[config.mk]
export PLATFORM = ihp-sg13g2
export DESIGN_NAME = luxor_slice
export DESIGN_NICKNAME = d
export VERILOG_FILES = /design/src/rtl/luxor_slice.sv
export SDC_FILE = /design/constraint.sdc
export NUM_CORES = 1
export LEC_CHECK = 0
export ABC_AREA = 1
export BUFFER_PORTS_ARGS = -buffer_cell sg13g2_buf_2
export CAP_MARGIN = 10
export CELL_PAD_IN_SITES_DETAIL_PLACEMENT = 1
export CELL_PAD_IN_SITES_GLOBAL_PLACEMENT = 2
export CORE_MARGIN = 20
export CORE_UTILIZATION = 44
export CTS_BUF_LIST = sg13g2_buf_16
export DETAILED_ROUTE_END_ITERATION = 6
export HOLD_SLACK_MARGIN = 0.02
export PLACE_DENSITY_LB_ADDON = 0.1
export SLEW_MARGIN = 20
export SYNTH_ARGS = -nofsm -noshare
export SYNTH_HDL_FRONTEND = slang
export SYNTH_SLANG_ARGS = --single-unit
[constraint.sdc]
create_clock -name clk -period 3.15 [get_ports clk]
set_input_delay 0.315 -clock clk [delete_from_list [all_inputs] [get_ports clk]]
set_output_delay 0.315 -clock clk [all_outputs]
set_load 0.02 [all_outputs]
[src/rtl/luxor_slice.sv]
// luxor_slice: parametrised logic slice of NUM_QS quarter-slices. Each quarter
// has a 6-input fracturable LUT (O6/O5), a carry mux, optional XOR6 and
// XOR6-carry extensions and two synchronous flops. Configuration arrives
// through a word-serial valid/ready loader.
// Ports:
//   clk, GSR                  clock, synchronous active-high reset
//   A[6*NUM_QS]               LUT inputs, A[6q+5:6q] = A6..A1 of quarter q
//   AX, F78MUX [NUM_QS]       bypass / wide-mux inputs
//   CIN, COUT                 carry into q0 / out of last quarter
//   CE, SR                    shared clock enable, synchronous set/reset
//   O6_out, A_out, AMUX, AQ   per-quarter outputs
//   cfg_start, cfg_valid, cfg_data, cfg_ready, cfg_done   config loader
module luxor_slice #(
  parameter int NUM_QS    = 4,
  parameter int XOR6_MODE = 2,
  parameter int CFG_W     = 16
) (
  input  logic                  clk,
  input  logic                  GSR,
  input  logic [6*NUM_QS-1:0]   A,
  input  logic [NUM_QS-1:0]     AX,
  input  logic [NUM_QS-1:0]     F78MUX,
  input  logic                  CIN,
  input  logic                  CE,
  input  logic                  SR,
  output logic [NUM_QS-1:0]     O6_out,
  output logic [NUM_QS-1:0]     A_out,
  output logic [NUM_QS-1:0]     AMUX,
  output logic [NUM_QS-1:0]     AQ,
  output logic                  COUT,
  input  logic                  cfg_start,
  input  logic                  cfg_valid,
  input  logic [CFG_W-1:0]      cfg_data,
  output logic                  cfg_ready,
  output logic                  cfg_done
);
  localparam int QB = 77;
  localparam int NB = NUM_QS * QB;
  localparam int W  = (NB + CFG_W - 1) / CFG_W;
  localparam int CW = (W > 1) ? $clog2(W) : 1;

  typedef enum logic [1:0] {S_IDLE, S_LOAD, S_DONE} state_t;

  state_t          state, state_nxt;
  logic [CW-1:0]   cnt, cnt_nxt;
  // Only the NB used bits are stored: padding above NB never shifts back
  // into a used position, so dropping it leaves every field unchanged.
  logic [NB-1:0]   cfg, cfg_shift;
  logic            accept, finish;

  logic [NUM_QS-1:0] f1, f2, d1, d2;

  assign cfg_shift = {cfg[NB-CFG_W-1:0], cfg_data};
  // A start in the same cycle as valid restarts the count and drops the word.
  assign accept    = (state == S_LOAD) && cfg_valid && !cfg_start;
  assign finish    = accept && (cnt == CW'(W - 1));

  always_comb begin
    state_nxt = state;
    cnt_nxt   = cnt;
    cfg_ready = 1'b0;
    cfg_done  = 1'b0;
    case (state)
      S_IDLE: begin
        if (cfg_start) begin
          state_nxt = S_LOAD;
          cnt_nxt   = '0;
        end
      end
      S_LOAD: begin
        cfg_ready = 1'b1;
        if (cfg_start) begin
          cnt_nxt = '0;
        end else if (accept) begin
          if (finish) state_nxt = S_DONE;
          else        cnt_nxt   = cnt + CW'(1);
        end
      end
      S_DONE: begin
        cfg_done = 1'b1;
        if (cfg_start) begin
          state_nxt = S_LOAD;
          cnt_nxt   = '0;
        end
      end
      default: state_nxt = S_IDLE;
    endcase
  end

  always_ff @(posedge clk) begin
    if (GSR) begin
      state <= S_IDLE;
      cnt   <= '0;
      cfg   <= '0;
    end else begin
      state <= state_nxt;
      cnt   <= cnt_nxt;
      if (accept) cfg <= cfg_shift;
    end
  end

  // Datapath for all quarters in one process so the carry ripples through a
  // local variable instead of a self-dependent vector.
  logic [5:0]  a;
  logic [63:0] lut;
  logic        o6, o5, x6, cinq, cin_eff, mux1, co, xor2, xor2x, x6_g, xor2x_g;
  logic [2:0]  sel4, sel5;
  logic [7:0]  amux_src, d2_src;

  always_comb begin
    a = '0; lut = '0; o6 = 1'b0; o5 = 1'b0; x6 = 1'b0; cin_eff = 1'b0;
    mux1 = 1'b0; co = 1'b0; xor2 = 1'b0; xor2x = 1'b0; x6_g = 1'b0;
    xor2x_g = 1'b0; sel4 = '0; sel5 = '0; amux_src = '0; d2_src = '0;
    O6_out = '0; AMUX = '0; d1 = '0; d2 = '0;
    cinq = CIN;
    for (int unsigned q = 0; q < NUM_QS; q++) begin
      a    = A[6*q +: 6];
      lut  = cfg[q*QB +: 64];
      o6   = lut[a];
      o5   = lut[{1'b0, a[4:0]}];
      x6   = ^a;
      sel4 = cfg[q*QB+70 +: 3];
      sel5 = cfg[q*QB+73 +: 3];
      if (XOR6_MODE == 2 && cfg[q*QB+76]) cin_eff = x6 ? cinq : a[0];
      else                                cin_eff = cinq;
      mux1    = cfg[q*QB+68] ? o5 : AX[q];
      co      = o6 ? cin_eff : mux1;
      xor2    = o6 ^ cin_eff;
      xor2x   = x6 ^ cinq;
      x6_g    = (XOR6_MODE >= 1) ? x6 : 1'b0;
      xor2x_g = (XOR6_MODE >= 2) ? xor2x : 1'b0;
      amux_src = {xor2x_g, x6_g, o6, o5, xor2, F78MUX[q], co, f1[q]};
      d2_src   = {xor2x_g, x6_g, co, F78MUX[q], xor2, AX[q], o5, o6};
      O6_out[q] = o6;
      AMUX[q]   = amux_src[sel4];
      d1[q]     = cfg[q*QB+69] ? o5 : AX[q];
      d2[q]     = d2_src[sel5];
      cinq      = co;
    end
    COUT = cinq;
  end

  assign A_out = O6_out;
  assign AQ    = f2;

  // INIT is taken from the word being accepted so it appears together with
  // cfg_done; this overrides the freeze that otherwise holds during LOAD.
  always_ff @(posedge clk) begin
    if (GSR) begin
      f1 <= '0;
      f2 <= '0;
    end else begin
      for (int unsigned q = 0; q < NUM_QS; q++) begin
        if (finish) begin
          f1[q] <= cfg_shift[q*QB+64];
          f2[q] <= cfg_shift[q*QB+65];
        end else if (state != S_LOAD) begin
          if (SR) begin
            f1[q] <= cfg[q*QB+66];
            f2[q] <= cfg[q*QB+67];
          end else if (CE) begin
            f1[q] <= d1[q];
            f2[q] <= d2[q];
          end
        end
      end
    end
  end
endmodule

## After elaboration in Yosys (flattened, before gate mapping)

Cells that the tools add are included.

- Bits in registers: 323
- Input port bits: 55
- Output and inout port bits: 19

- $add $sub $neg: 1
- Magnitude comparators: 16
- Equal/unequal tests: 10
- Muxes and demuxes: 96
- Bitwise gates (word level): 8
- Reductions and logical operators: 16

Operator list:

| cell | count |
|---|---|
| $mux W1 | 70 |
| $lt A3 B4 Y1 const B | 8 |
| $lt A5 B7 Y1 const B | 4 |
| $lt A6 B7 Y1 const B | 4 |
| $bmux W1 S3 | 8 |
| $bmux W1 S6 | 4 |
| $reduce_xor A6 Y1 | 4 |
| $bmux W1 S5 | 4 |
| $mux W5 | 4 |
| $pmux W5 S2 | 1 |
| $mux W2 | 4 |
| $reduce_and A4 Y1 | 2 |
| $xor A1 B1 Y1 | 8 |
| $ne A2 B2 Y1 const B | 3 |
| $ne A3 B3 Y1 const B | 2 |
| $add A5 B1 Y5 const B | 1 |
| $eq A5 B5 Y1 const B | 1 |
| $ne A2 B1 Y1 const B | 2 |
| $pmux W2 S2 | 1 |
| $reduce_bool A2 Y1 | 2 |
| $logic_and A1 B1 Y1 | 3 |
| $reduce_bool A3 Y1 | 1 |
| $eq A2 B1 Y1 const B | 1 |
| $eq A2 B2 Y1 const B | 1 |
| other kinds (4) | 4 |

## Longest topological paths before layout

Gate-level depths: netlist of the first run.

- Depth after elaboration: 19
- Mapped depth: 30
- Gate-level depth less buffers: 27

## Worst setup path after synthesis of the first run

No wires, ideal clock.

- Path type: input to output
- Start point: in A[0]
- End point: out AMUX[3]
- Arrival time: 2.081 ns
- Data required time: 2.835 ns
- Path slack: 0.754 ns
- Cell stages on the path: 22
- Cell sequence: buf_16 -> inv_8 -> buf_8 -> buf_16 -> nand2_1 -> nand3_1 -> a21oi_1 -> nor2_1 -> a21oi_1 -> nor2_1 -> nand2_2 -> nand2_2 -> nand3_1 -> nand3_1 -> nand3_1 -> nand3_1 -> buf_4 -> nand3_1 -> nand3_1 -> nand2_1 -> o21ai_1 -> a22oi_1

- Elaborated cells on any way between the ends: 22

RTL lines:

| item | line | text |
|---|---|---|
| start: declaration | 20 | `input logic [6*NUM_QS-1:0] A,` |
| $bmux W1 S6 * | 119 | `o6 = lut[a];` |
| $mux W1 (not written as such) * | 119 |  |
| named net A_out[0] | 27 | `output logic [NUM_QS-1:0] A_out,` |
| $mux W1 * | 127 | `co = o6 ? cin_eff : mux1;` |
| $mux W1 | 124 | `if (XOR6_MODE == 2 && cfg[q*QB+76]) cin_eff = x6 ? cinq : a[0];` |
| $mux W1 * | 124 |  |
| $mux W1 * | 127 |  |
| $mux W1 | 124 |  |
| $mux W1 * | 124 |  |
| $mux W1 * | 127 |  |
| $mux W1 | 124 |  |
| $mux W1 * | 124 |  |
| $mux W1 * | 127 |  |
| named net COUT | 30 | `output logic COUT,` |
| $bmux W1 S3 * | 135 | `AMUX[q] = amux_src[sel4];` |
| $mux W1 (not written as such) * | 135 |  |
| end: declaration | 28 | `output logic [NUM_QS-1:0] AMUX,` |

The timed path passes the listed nets; every way through them passes the cells marked *. The select of a mux whose other input is x is not followed.

## Worst setup path in the final report of the first run

- Start point: in A[0]
- End point: out AMUX[3]

- Word-level cells in the longest chain between the ends: 15
- Elaborated cells on any way between the ends: 22

Ends and longest elaborated chain:

| item | line |
|---|---|
| $bmux W1 S5 or $reduce_xor A6 Y1 (tied branches) | 120, 121 |
| $mux W1 (on tied branches) | 120, 124 |
| $mux W1 (on tied branches) | 126, 124 |
| $mux W1 * | 127 |
| $mux W1 | 124 |
| $mux W1 * | 124 |
| $mux W1 * | 127 |
| $mux W1 | 124 |
| $mux W1 * | 124 |
| $mux W1 * | 127 |
| $mux W1 (2 in a row) | 124 |
| $mux W1 or $xor A1 B1 Y1 (tied branches) | 127, 128 |
| $bmux W1 S3 * | 135 |
| $mux W1 (not written as such) * | 135 |

Every way passes the cells marked *; elsewhere a longest branch is shown, timed or not. The select of a mux whose other input is x is not followed.

==> out/metrics.cfg, run 1 <==
[worst_setup_path]
cp.arrival_ns=2.60
critical-path-top-delay-family=simple AND/OR/NAND/NOR gates
cp_num_buf_inv=5
crit_chain=buf_2 > buf_1 > buf_1 > a21oi_1 > o21ai_1 > a21oi_1 > nor2_1 > nand2_2 > nand2_2 > nor2b_1 > nor2_1 > nand2_1 > nand3_1 > nand3_1 > nand3_1 > nand3_1 > buf_4 > nand3_1 > nand3_1 > nand2_2 > nand2_1 > a21oi_1 > a22oi_1 > buf_2
critPathKind=primary input to output pin
cp-start-kind=primary input
end_kind=output pin
required_ns=2.83
cpMostUsedCell=nand3_1
reg2regPathDepth=15
max_stage_delay_ns=0.18
cp_max_fo=8
crit_slowest_cell=buf_1
path_depth=24

[timing]
fin_crit_ns=2.91
fin_skew_ns=0.00585
fanout_violations=0
slew_headroom=0.870
final-setup-viol-count=0
finalHoldViolations=0
period_share=0.924
fin_hold_ws_ns=0.249
fin_ws_ns=0.238
final-max-slew-violation-count=0
fmax_mhz=343
tightest_slew_ns=0.326

[cts]
clock_latency_ns=0.28
cts-root-buf=buf_16
clockBufferDepth=3
cts_buffers=50
htreeDepth=3
cts_tree=built
clkTransAtPathRegs_ns=0.02
numClockSinks=321

[detailed_routing]
dr_wl_metal4_um=1050
drt_iter0_markers=720
drtAntennaViolNets=0
vias_per_cell=5.87
via_count=14800
wl_metal3_um=30300
wl_metal2_um=38100
drc_errors=0
drt-pass1-iter-count=4
wirelength_um=69400
wire_per_inst_um=27.5

[placement]
gp_congestion=0.487
port_buffers=73
dp_hpwl_um=55000
dp_cells=2465
placed_area_mm2=0.0332
pre_cts_ws_ns=0.173

[global_routing]
grt_use_metal4=0
grt_pass1_wl_um=107000
grt-ovfl-total=0
use_metal3=0.153
track_usage=0.0970
grt_pass1_vias=15600
metal2_usage=0.244
grt_max_degree=9
antenna_found_initial=0
grt.busiest_layer=Metal2

[synth]
synthesis.area_mm2=0.0305
avgSynthCellArea_um2=14.9
netlist_instances=2039
synthDistinctLibCells=32
synth_warnings=1
yosys_register_bits=321
yosysSeqAreaShare=0.516
yosys_most_used_dff=dfrbpq_1

[floorplanning]
die_w_um=303
placementRows=68
die-area_mm2=0.0919
die_y_um=303
core_mm2=0.0675
ios=74
nWellTaps=0
start_util=0.451

[cells_and_area]
area_delta_synth_final_pct=17.8
fill_cells=4686
finalNonFillerCells=2527
antennaDiodeCount=0
layout-drive-gt1-share=0.0673
mostFrequentLayoutCells=457 x a21oi_1, 403 x o21ai_1, 321 x dfrbpq_1, 321 x tiehi, 263 x inv_1
stdcell_area_mm2=0.0359
mostFrequentLayoutCell=a21oi_1
nets=2575

[flow_run]
max_cap_violations=0

[power]
powerDensity_mw_per_mm2=294
finalPower_mw=10.5
ir_drop_uv=6650
p_leak_nw=1910

[worst_hold_path]
hp-class=primary input to flop
whs_path_depth=3

[status]
status=completed

## power by group
part | internal (mW) | total, mW | switching (mW)
sequential | 5.74 | 5.82 | 0.0792
combinational | 0.221 | 0.737 | 0.516
clock | 2.67 | 3.97 | 1.29
total | 8.64 | 10.5 | 1.89
## sequential cells by signal, summed over array words and instances, names as in the netlist
register and count:
AQ 4, cnt 5, state 2, f1 4
cfg 306
## timing repair
action,in CTS,in global routing
setup buffers,0,3
gates resized for setup,0,1
hold buffers,0,0
endpoints found under the setup margin,0,2
## cell families (layout without fill, tap and decap cells)
| group | Yosys count | count (layout) | share of synthesized area |
|---|---|---|---|
| other | 1 | 321 | 0.000238 |
| buffers and inverters | 443 | 611 | 0.107 |
| AOI/OAI and AO/OA | 911 | 911 | 0.276 |
| muxes | 1 | 1 | 0.000596 |
| xor gates and xnor gates | 18 | 18 | 0.00858 |
| and+or+nand+nor | 344 | 344 | 0.0916 |
| DFF | 321 | 321 | 0.516 |
## synthesized netlist by cell type, types with 11 or more instances
master	count	area, um^2
inv_1	262	1430
nand2_1	175	1270
buf_8	11	259
a22oi_1	36	391
nand4_1	11	120
nor2_1	50	363
o21ai_1	403	3660
dfrbpq_1	321	15700
buf_1	136	987
xnor2_1	14	203
a21oi_1	457	4150
nand3_1	59	535
nand2_2	18	196
## worst register-to-register path, stage delays in order, from the launching register on
cell and delay [ns]:
dfrbpq_1 0.19, inv_1 0.04, nor2_1 0.16, inv_1 0.10, nor2_1 0.09, inv_1 0.06, nor2_1 0.19, buf_1 0.24
buf_1 0.22, buf_1 0.20, buf_1 0.17, buf_1 0.19, buf_1 0.19, buf_1 0.17, o21ai_1 0.09, a21oi_1 0.07
## stage by stage
step                utilization  setup TNS [ns]
CTS                       0.531               0
finish                    0.531               0
floorplan                     -               0
global placement          0.492               0
global route              0.531         -0.0304
detailed placement        0.492               0
## layout make-up
class | count | area, um^2 | share of cell area
Clock buffer | 58 | 2630 | 0.0734
Clock inverter | 1 | 5.44 | 0.000152
Inverter | 272 | 1520 | 0.0425
Multi-Input combinational cell | 1274 | 11500 | 0.320
Sequential cell | 321 | 15700 | 0.439
Tie cell | 321 | 2330 | 0.0650
Timing Repair Buffer | 280 | 2180 | 0.0608
## layer usage
metal	part of all wire	vias to the layer above
Metal1	-	7792
Metal2	0.55	6847
Metal3	0.44	184
Metal4	0.015	0
Metal5	0	-
## final timing paths
path | startpoint | to | slack [ns]
max | A[0] | AMUX[3] | 0.24
min reg2reg | cfg[219] | cfg[235] | 0.29
max reg2reg | state[0] | cfg[164] | 0.64
min | cfg_data[13] | cfg[13] | 0.25
Power figures use the tool's default switching activity.
==> inputs of run 2 (changes only) <==
--- a/config.mk
+++ b/config.mk
@@ -5,13 +5,12 @@
 export SDC_FILE = /design/constraint.sdc
 export NUM_CORES = 1
 export LEC_CHECK = 0
-export ABC_AREA = 1
 export BUFFER_PORTS_ARGS = -buffer_cell sg13g2_buf_2
 export CAP_MARGIN = 10
 export CELL_PAD_IN_SITES_DETAIL_PLACEMENT = 1
 export CELL_PAD_IN_SITES_GLOBAL_PLACEMENT = 2
 export CORE_MARGIN = 20
-export CORE_UTILIZATION = 44
+export CORE_UTILIZATION = 45
 export CTS_BUF_LIST = sg13g2_buf_16
 export DETAILED_ROUTE_END_ITERATION = 6
 export HOLD_SLACK_MARGIN = 0.02
==> out/metrics.cfg, run 2 <==
[placement]
dp_hpwl_um=52700  ; was 55000 um
placed_area_mm2=0.0340  ; was 0.0332 mm^2
pre_cts_ws_ns=0.0408  ; was 0.173 ns
port_buffers=73  ; unchanged
dp_cells=2277  ; was 2465
gp_congestion=0.512  ; was 0.487

[detailed_routing]
wirelength_um=66800  ; was 69400 um
wl_metal3_um=28600  ; was 30300 um
drt_iter0_markers=585  ; was 720
vias_per_cell=5.86  ; was 5.87
drt-pass1-iter-count=4  ; unchanged
wl_metal2_um=37700  ; was 38100 um
drc_errors=0  ; unchanged
via_count=13700  ; was 14.8k
wire_per_inst_um=28.6  ; was 27.5 um
dr_wl_metal4_um=521  ; was 1050 um
drtAntennaViolNets=0  ; unchanged

[global_routing]
grt_pass1_wl_um=105000  ; was 107000 um
antenna_found_initial=0  ; unchanged
grt_max_degree=9  ; unchanged
grt-ovfl-total=0  ; unchanged
grt_pass1_vias=14900  ; was 15.6k
track_usage=0.0943  ; was 0.0970

[timing]
tightest_slew_ns=0.519  ; was 0.326 ns
fin_ws_ns=0.348  ; was 0.238 ns
fmax_mhz=357  ; was 343 MHz
fin_hold_ws_ns=0.210  ; was 0.249 ns
fanout_violations=0  ; unchanged
fin_setup_tns_ns=0  ; unchanged
final-max-slew-violation-count=0  ; unchanged
fin_skew_ns=0.00849  ; was 0.00585 ns
finalHoldViolations=0  ; unchanged
slew_headroom=0.793  ; was 0.870
period_share=0.889  ; was 0.924
fin_crit_ns=2.80  ; was 2.91 ns
final-setup-viol-count=0  ; unchanged
rsz0062_at_grt=no

[synth]
synth_common_cells=643 x nand2_1, 337 x a21oi_1, 321 x dfrbpq_1  ; was 457 x a21oi_1, 403 x o21ai_1, 321 x dfrbpq_1
yosysSeqAreaShare=0.504  ; was 0.516
synth_top_area_share=0.504  ; was 0.516
synthTopCellsByArea=dfrbpq_1 50%, nand2_1 15%, a21oi_1 9.8%, mux4_1 7.8%, buf_1 3.4%  ; was dfrbpq_1 52%, a21oi_1 14%, o21ai_1 12%, inv_1 4.7%, nand2_1 4.2%
avgSynthCellArea_um2=16.7  ; was 14.9 um^2
synthDistinctLibCells=39  ; was 32
yosys_register_bits=321  ; unchanged
netlist_instances=1873  ; was 2039
yosys_most_used_dff=dfrbpq_1  ; unchanged
yosysMostFrequentCell=nand2_1  ; was a21oi_1
yosysTopAreaCell=dfrbpq_1  ; unchanged
synthesis.area_mm2=0.0312  ; was 0.0305 mm^2
synth_warnings=1  ; unchanged

[floorplanning]
placementRows=68  ; unchanged
nWellTaps=0  ; unchanged
die_w_um=303  ; about the same
start_util=0.461  ; was 0.451
ios=74  ; unchanged
die-area_mm2=0.0920  ; was 0.0919 mm^2
die_y_um=303  ; about the same
core_mm2=0.0676  ; was 0.0675 mm^2

[cts]
cts_hold_buf=0  ; unchanged
cts_resized=0  ; unchanged
htreeDepth=3  ; unchanged
numClockSinks=321  ; unchanged
cts_tree=built  ; unchanged
clockBufferDepth=3  ; unchanged
clkTransAtPathRegs_ns=0.02  ; about the same
cts-root-buf=buf_16  ; unchanged
cts_buffers=50  ; unchanged
cts_setup_buffers=0  ; unchanged
clock_latency_ns=0.28  ; about the same

[status]
status=completed  ; unchanged

[worst_setup_path]
cp-start-kind=primary input  ; unchanged
timing.rr.end=cfg[117]  ; was cfg[164]
cp-startpoint=A[12]  ; was A[0]
regToRegSetupSlack_ns=0.97  ; was 0.64 ns
cp_max_fo=8  ; unchanged
r2r_start=state[0]  ; unchanged
required_ns=2.83  ; about the same
cp-endpoint=AMUX[3]  ; unchanged
reg2regPathDepth=11  ; was 15
critPathKind=primary input to output pin  ; unchanged
end_kind=output pin  ; unchanged
cp.arrival_ns=2.49  ; was 2.60 ns

[cells_and_area]
reg_top3=cfg x306, cnt x5  ; unchanged
nets=2387  ; was 2575
utilization=0.542  ; was 0.531
layout-drive-gt1-share=0.0667  ; was 0.0673
mostFrequentLayoutCells=643 x nand2_1, 337 x a21oi_1, 321 x dfrbpq_1, 321 x tiehi, 183 x buf_1  ; was 457 x a21oi_1, 403 x o21ai_1, 321 x dfrbpq_1, 321 x tiehi, 263 x inv_1
top_register=cfg  ; unchanged
finalNonFillerCells=2339  ; was 2527
area_delta_synth_final_pct=17.5  ; was 17.8%
fill_cells=4506  ; was 4686
stdcell_area_mm2=0.0367  ; was 0.0359 mm^2
largest_register_ff_count=306  ; unchanged
antennaDiodeCount=0  ; unchanged
mostFrequentLayoutCell=nand2_1  ; was a21oi_1

[flow_run]
max_cap_violations=0  ; unchanged

[power]
finalPower_mw=10.0  ; was 10.5 mW
ir_drop_uv=7350  ; was 6650 uV
powerDensity_mw_per_mm2=274  ; was 294 mW/mm^2
p_leak_nw=1890  ; was 1910 nW

[worst_hold_path]
whs_path_depth=2  ; was 3
worstHoldStart=GSR  ; was cfg_data[13]
hp-class=primary input to flop  ; unchanged

run 2: cell types whose count changed after synthesis, moves of 12 or more:
| cell | delta |
|---|---|
| a21oi_1 | -120 |
| inv_1 | -241 |
| mux2_1 | +51 |
| nor3_1 | +14 |
| mux4_1 | +64 |
| nand2_1 | +468 |
| buf_1 | +12 |
| a22oi_1 | -25 |
| nand2_2 | -16 |
| and2_1 | +16 |
| o21ai_1 | -362 |
| nand3_1 | -47 |
run 2: kinds of logic (layout without fill, tap and decap cells):
| family | Yosys count | count (layout) | synth area share |
|---|---|---|---|
| and+or+nand+nor | 797 | 797 | 0.196 |
| AOI/OAI and AO/OA | 408 | 408 | 0.122 |
| DFF | 321 | 321 | 0.504 |
| buffers and inverters | 204 | 350 | 0.0567 |
| muxes | 117 | 117 | 0.109 |
| xor gates and xnor gates | 25 | 25 | 0.0116 |
| other | 1 | 321 | 0.000233 |
run 2: final cells by class:
| type | count | area (um^2) | share of cell area |
|---|---|---|---|
| clock buffer | 58 | 2630 | 0.0717 |
| inverter | 21 | 114 | 0.00312 |
| sequential | 321 | 15700 | 0.429 |
| clock inverter | 1 | 5.44 | 0.000148 |
| multi-input combinational | 1347 | 13700 | 0.374 |
| timing repair buffer | 270 | 2160 | 0.0590 |
| tie | 321 | 2330 | 0.0635 |
run 2: how the worst min path moves through the flow:
stage / endpoint / slack, ns
after floorplan: cfg[158] / 0.27
after global placement: cfg[235] / 0.29
after detailed placement: cfg[141] / 0.29
after CTS: cfg[166] / 0.17
after global routing: cfg[162] / 0.16
final: cfg[162] / 0.21
run 2: routing by layer:
metal   GRT usage  vias to the layer above  part of all wire
Metal1          -                     7245                 -
Metal2      0.240                     6370              0.56
Metal3      0.147                       93              0.43
Metal4          0                        0            0.0078
Metal5          0                        -                 0
run 2: power breakdown:
part           total, mW  internal, mW  switching (mW)
clock               3.98          2.67            1.31
combinational      0.512         0.210           0.301
sequential          5.55          5.54         0.00831
total               10.0          8.42            1.62
run 2: worst max-delay path, cell delays in order:
cell and delay, ns:
buf_2 0.17, buf_2 0.17, mux4_1 0.26, mux4_1 0.23
mux4_1 0.22, buf_1 0.19, nand2b_1 0.22, nor2b_1 0.12
a22oi_1 0.16, a21o_1 0.16, o21ai_1 0.06, a21o_1 0.12
buf_2 0.10
==> inputs of run 3 (changes only) <==
==> constraint.sdc (replaced) <==
create_clock -name clk -period 3.15 [get_ports clk]
set_input_delay 0.63 -clock clk [delete_from_list [all_inputs] [get_ports clk]]
set_output_delay 0.63 -clock clk [all_outputs]
set_load 0.02 [all_outputs]
==> out/metrics.cfg, run 3 (same netlist as run 2, synthesis figures left out) <==
[cts]
clkTransAtPathRegs_ns=0.02  ; about the same
cts_tree=built  ; unchanged
clockBufferDepth=3  ; unchanged
cts-root-buf=buf_16  ; unchanged
cts_hold_buf=0  ; unchanged
cts_buffers=50  ; unchanged
clock_latency_ns=0.28  ; about the same
htreeDepth=3  ; unchanged
numClockSinks=321  ; unchanged

[placement]
pre_cts_ws_ns=-0.195  ; was 0.0408 ns
dp_hpwl_um=53100  ; was 52700 um
gp_congestion=0.512  ; about the same
port_buffers=73  ; unchanged

[cells_and_area]
mostFrequentLayoutCell=nand2_1  ; unchanged
area_delta_synth_final_pct=20.5  ; was 17.5%
mostFrequentLayoutCells=642 x nand2_1, 335 x a21oi_1, 321 x dfrbpq_1, 321 x tiehi, 210 x buf_1  ; was 643 x nand2_1, 337 x a21oi_1, 321 x dfrbpq_1, 321 x tiehi, 183 x buf_1
utilization=0.556  ; was 0.542
antennaDiodeCount=0  ; unchanged
largest_register_ff_count=306  ; unchanged
layout-drive-gt1-share=0.0823  ; was 0.0667
nets=2443  ; was 2387
top_register=cfg  ; unchanged
fill_cells=4436  ; was 4506
reg_top3=cfg x306, cnt x5  ; unchanged

[worst_setup_path]
critPathKind=primary input to output pin  ; unchanged
timing.rr.end=AQ[3]  ; was cfg[117]
crit_slowest_cell=a21o_1  ; was mux4_1
reg2regPathDepth=26  ; was 11
cp_max_fo=8  ; unchanged
crit_chain=buf_2 > buf_2 > and2_1 > a22oi_1 > and4_1 > a21o_1 > a22oi_1 > nand4_1 > buf_2 > o21ai_1 > buf_4 > nand2_2 > o21ai_1 > o21ai_1 > a21o_1 > buf_8  ; was buf_2 > buf_2 > mux4_1 > mux4_1 > mux4_1 > buf_1 > nand2b_1 > nor2b_1 > a22oi_1 > a21o_1 > o21ai_1 > a21o_1 > buf_2
required_ns=2.52  ; was 2.83 ns
r2r_start=cfg[10]  ; was state[0]
critical-path-top-delay-family=compound AO/OA/AOI/OAI gates  ; was multiplexers
end_kind=output pin  ; unchanged
regToRegSetupSlack_ns=0.24  ; was 0.97 ns
path_depth=16  ; was 13
max_stage_delay_ns=0.17  ; was 0.26 ns
cp_num_buf_inv=5  ; was 4
cp-start-kind=primary input  ; unchanged
cp.arrival_ns=2.62  ; was 2.49 ns

[floorplanning]
nWellTaps=0  ; unchanged
die-area_mm2=0.0920  ; unchanged
placementRows=68  ; unchanged
core_mm2=0.0676  ; unchanged
die_y_um=303  ; unchanged
die_w_um=303  ; unchanged
ios=74  ; unchanged
start_util=0.461  ; unchanged

[detailed_routing]
drtAntennaViolNets=0  ; unchanged
drt-pass1-iter-count=5  ; was 4
wirelength_um=67700  ; was 66800 um
drt_iter0_markers=618  ; was 585
via_count=13900  ; was 13.7k
drc_errors=0  ; unchanged
wire_per_inst_um=28.3  ; was 28.6 um
vias_per_cell=5.80  ; was 5.86

[power]
switching_share=0.160  ; was 0.161
ir_drop_uv=8550  ; was 7350 uV
sequentialPowerShare=0.550  ; was 0.552
internal_power_mw=8.46  ; was 8.42 mW
power_frac_comb=0.056  ; was 0.051
p_switching_mw=1.61  ; was 1.62 mW
p_clk_frac=0.394  ; was 0.397
p_leak_nw=1850  ; was 1890 nW
powerDensity_mw_per_mm2=268  ; was 274 mW/mm^2

[worst_hold_path]
hp-class=flop to flop  ; was primary input to flop
whs_path_depth=2  ; unchanged
min_to=cfg[307]  ; was cfg[162]
worstHoldStart=cfg[307]  ; was GSR

[timing]
rsz0062_at_grt=yes  ; was no
slew_headroom=0.886  ; was 0.793
fin_skew_ns=0.00625  ; was 0.00849 ns
fin_setup_tns_ns=-0.364  ; was 0 ns
fin_crit_ns=3.25  ; was 2.80 ns
period_share=1.03  ; was 0.889
tightest_slew_ns=0.285  ; was 0.519 ns
final-max-slew-violation-count=0  ; unchanged
fmax_mhz=308  ; was 357 MHz
fanout_violations=0  ; unchanged
fin_ws_ns=-0.102  ; was 0.348 ns
final-setup-viol-count=4  ; was 0
finalHoldViolations=0  ; unchanged

[global_routing]
antenna_found_initial=0  ; unchanged
grt_max_degree=9  ; unchanged
grt_pass1_wl_um=106000  ; was 105000 um
grt-ovfl-total=0  ; unchanged
grt_pass1_vias=15100  ; was 14.9k
track_usage=0.0952  ; was 0.0943

[status]
status=finished, violations left  ; was completed
violations=setup timing

[flow_run]
max_cap_violations=0  ; unchanged

## run 3: changes by cell type in the layout (fill, tap and decap cells not counted), moves of 2 or more
cell,change
buf_1,+27
buf_8,+13
buf_2,+8
buf_16,+5
nor4_1,-4
nor4_2,+4
buf_4,+3
a21oi_1,-2
a21oi_2,+2
nor2_1,-2
nor2_2,+2
## run 3: how the worst max path moves through the flow
stage          start       to  slack (ns)
2_1_floorplan  A[12]  AMUX[3]        0.16
3_3_place_gp    A[0]  AMUX[3]       -0.19
3_5_place_dp    A[0]  AMUX[3]       -0.20
4_1_cts         A[0]  AMUX[2]       -0.06
5_1_grt         A[0]  AMUX[3]       -0.24
6_report        A[2]  AMUX[2]       -0.10
## run 3: worst register-to-register path, stage by stage (launching register included)
cell and delay [ns]:
dfrbpq_1 0.22, mux4_1 0.19, a22oi_1 0.08, and4_1 0.14, a21o_1 0.15, a22oi_1 0.12, nand4_1 0.12, buf_2 0.12
o21ai_1 0.16, buf_4 0.16, a22oi_1 0.09, buf_2 0.11, buf_8 0.07, mux2_2 0.14, buf_1 0.08, buf_1 0.07
buf_1 0.06, buf_1 0.06, buf_1 0.07, buf_1 0.07, buf_1 0.07, buf_1 0.07, buf_1 0.07, buf_1 0.06
buf_2 0.08, a21oi_2 0.06, a221oi_1 0.08
## run 3: power groups by stage
stage / clock network [mW] / logic (mW) / registers [mW]
final: 3.97 / 0.566 / 5.55
after detailed placement: 0 / 0.530 / 5.59
after global routing: 4.15 / 0.618 / 5.55
after floorplan: 0 / 0.391 / 5.59
after CTS: 4.01 / 0.551 / 5.55
after global placement: 0 / 0.522 / 5.59
## run 3: area by class of cell
class	instances	area (um^2)	share of cell area
clock buffers	58	2630	0.0700
clock inverters	1	5.44	0.000145
inverters	21	114	0.00304
multi-input cells	1347	13800	0.366
flip-flops and latches	321	15700	0.418
tie cells	321	2330	0.0620
repair buffers	326	3010	0.0800
## run 3: what timing repair did
item	in CTS	in global routing
endpoints found under the setup margin	4	5
setup buffers	9	11
pin swaps	18	6
gates resized for setup	28	6
## run 3: layer usage
metal | routed length [um] | up-vias | global-route usage
Metal1 | - | 7352 | -
Metal5 | 0 | - | 0
Metal2 | 39000 | 6405 | 0.248
Metal4 | 782 | 0 | 0
Metal3 | 28000 | 124 | 0.144
## run 3: through the flow
| step | instance area [um^2] | cells | hold WS [ns] | power (mW) |
|---|---|---|---|---|
| CTS | 37500 | 2384 | 0.302 | 10.1 |
| finish | 37600 | 2395 | 0.300 | 10.1 |
| global route | 37600 | 2395 | 0.313 | 10.3 |
| floorplan | 33500 | 2193 | 0.273 | 5.98 |
| detailed placement | 34500 | 2316 | 0.296 | 6.12 |
| global placement | 34500 | 2316 | 0.286 | 6.11 |
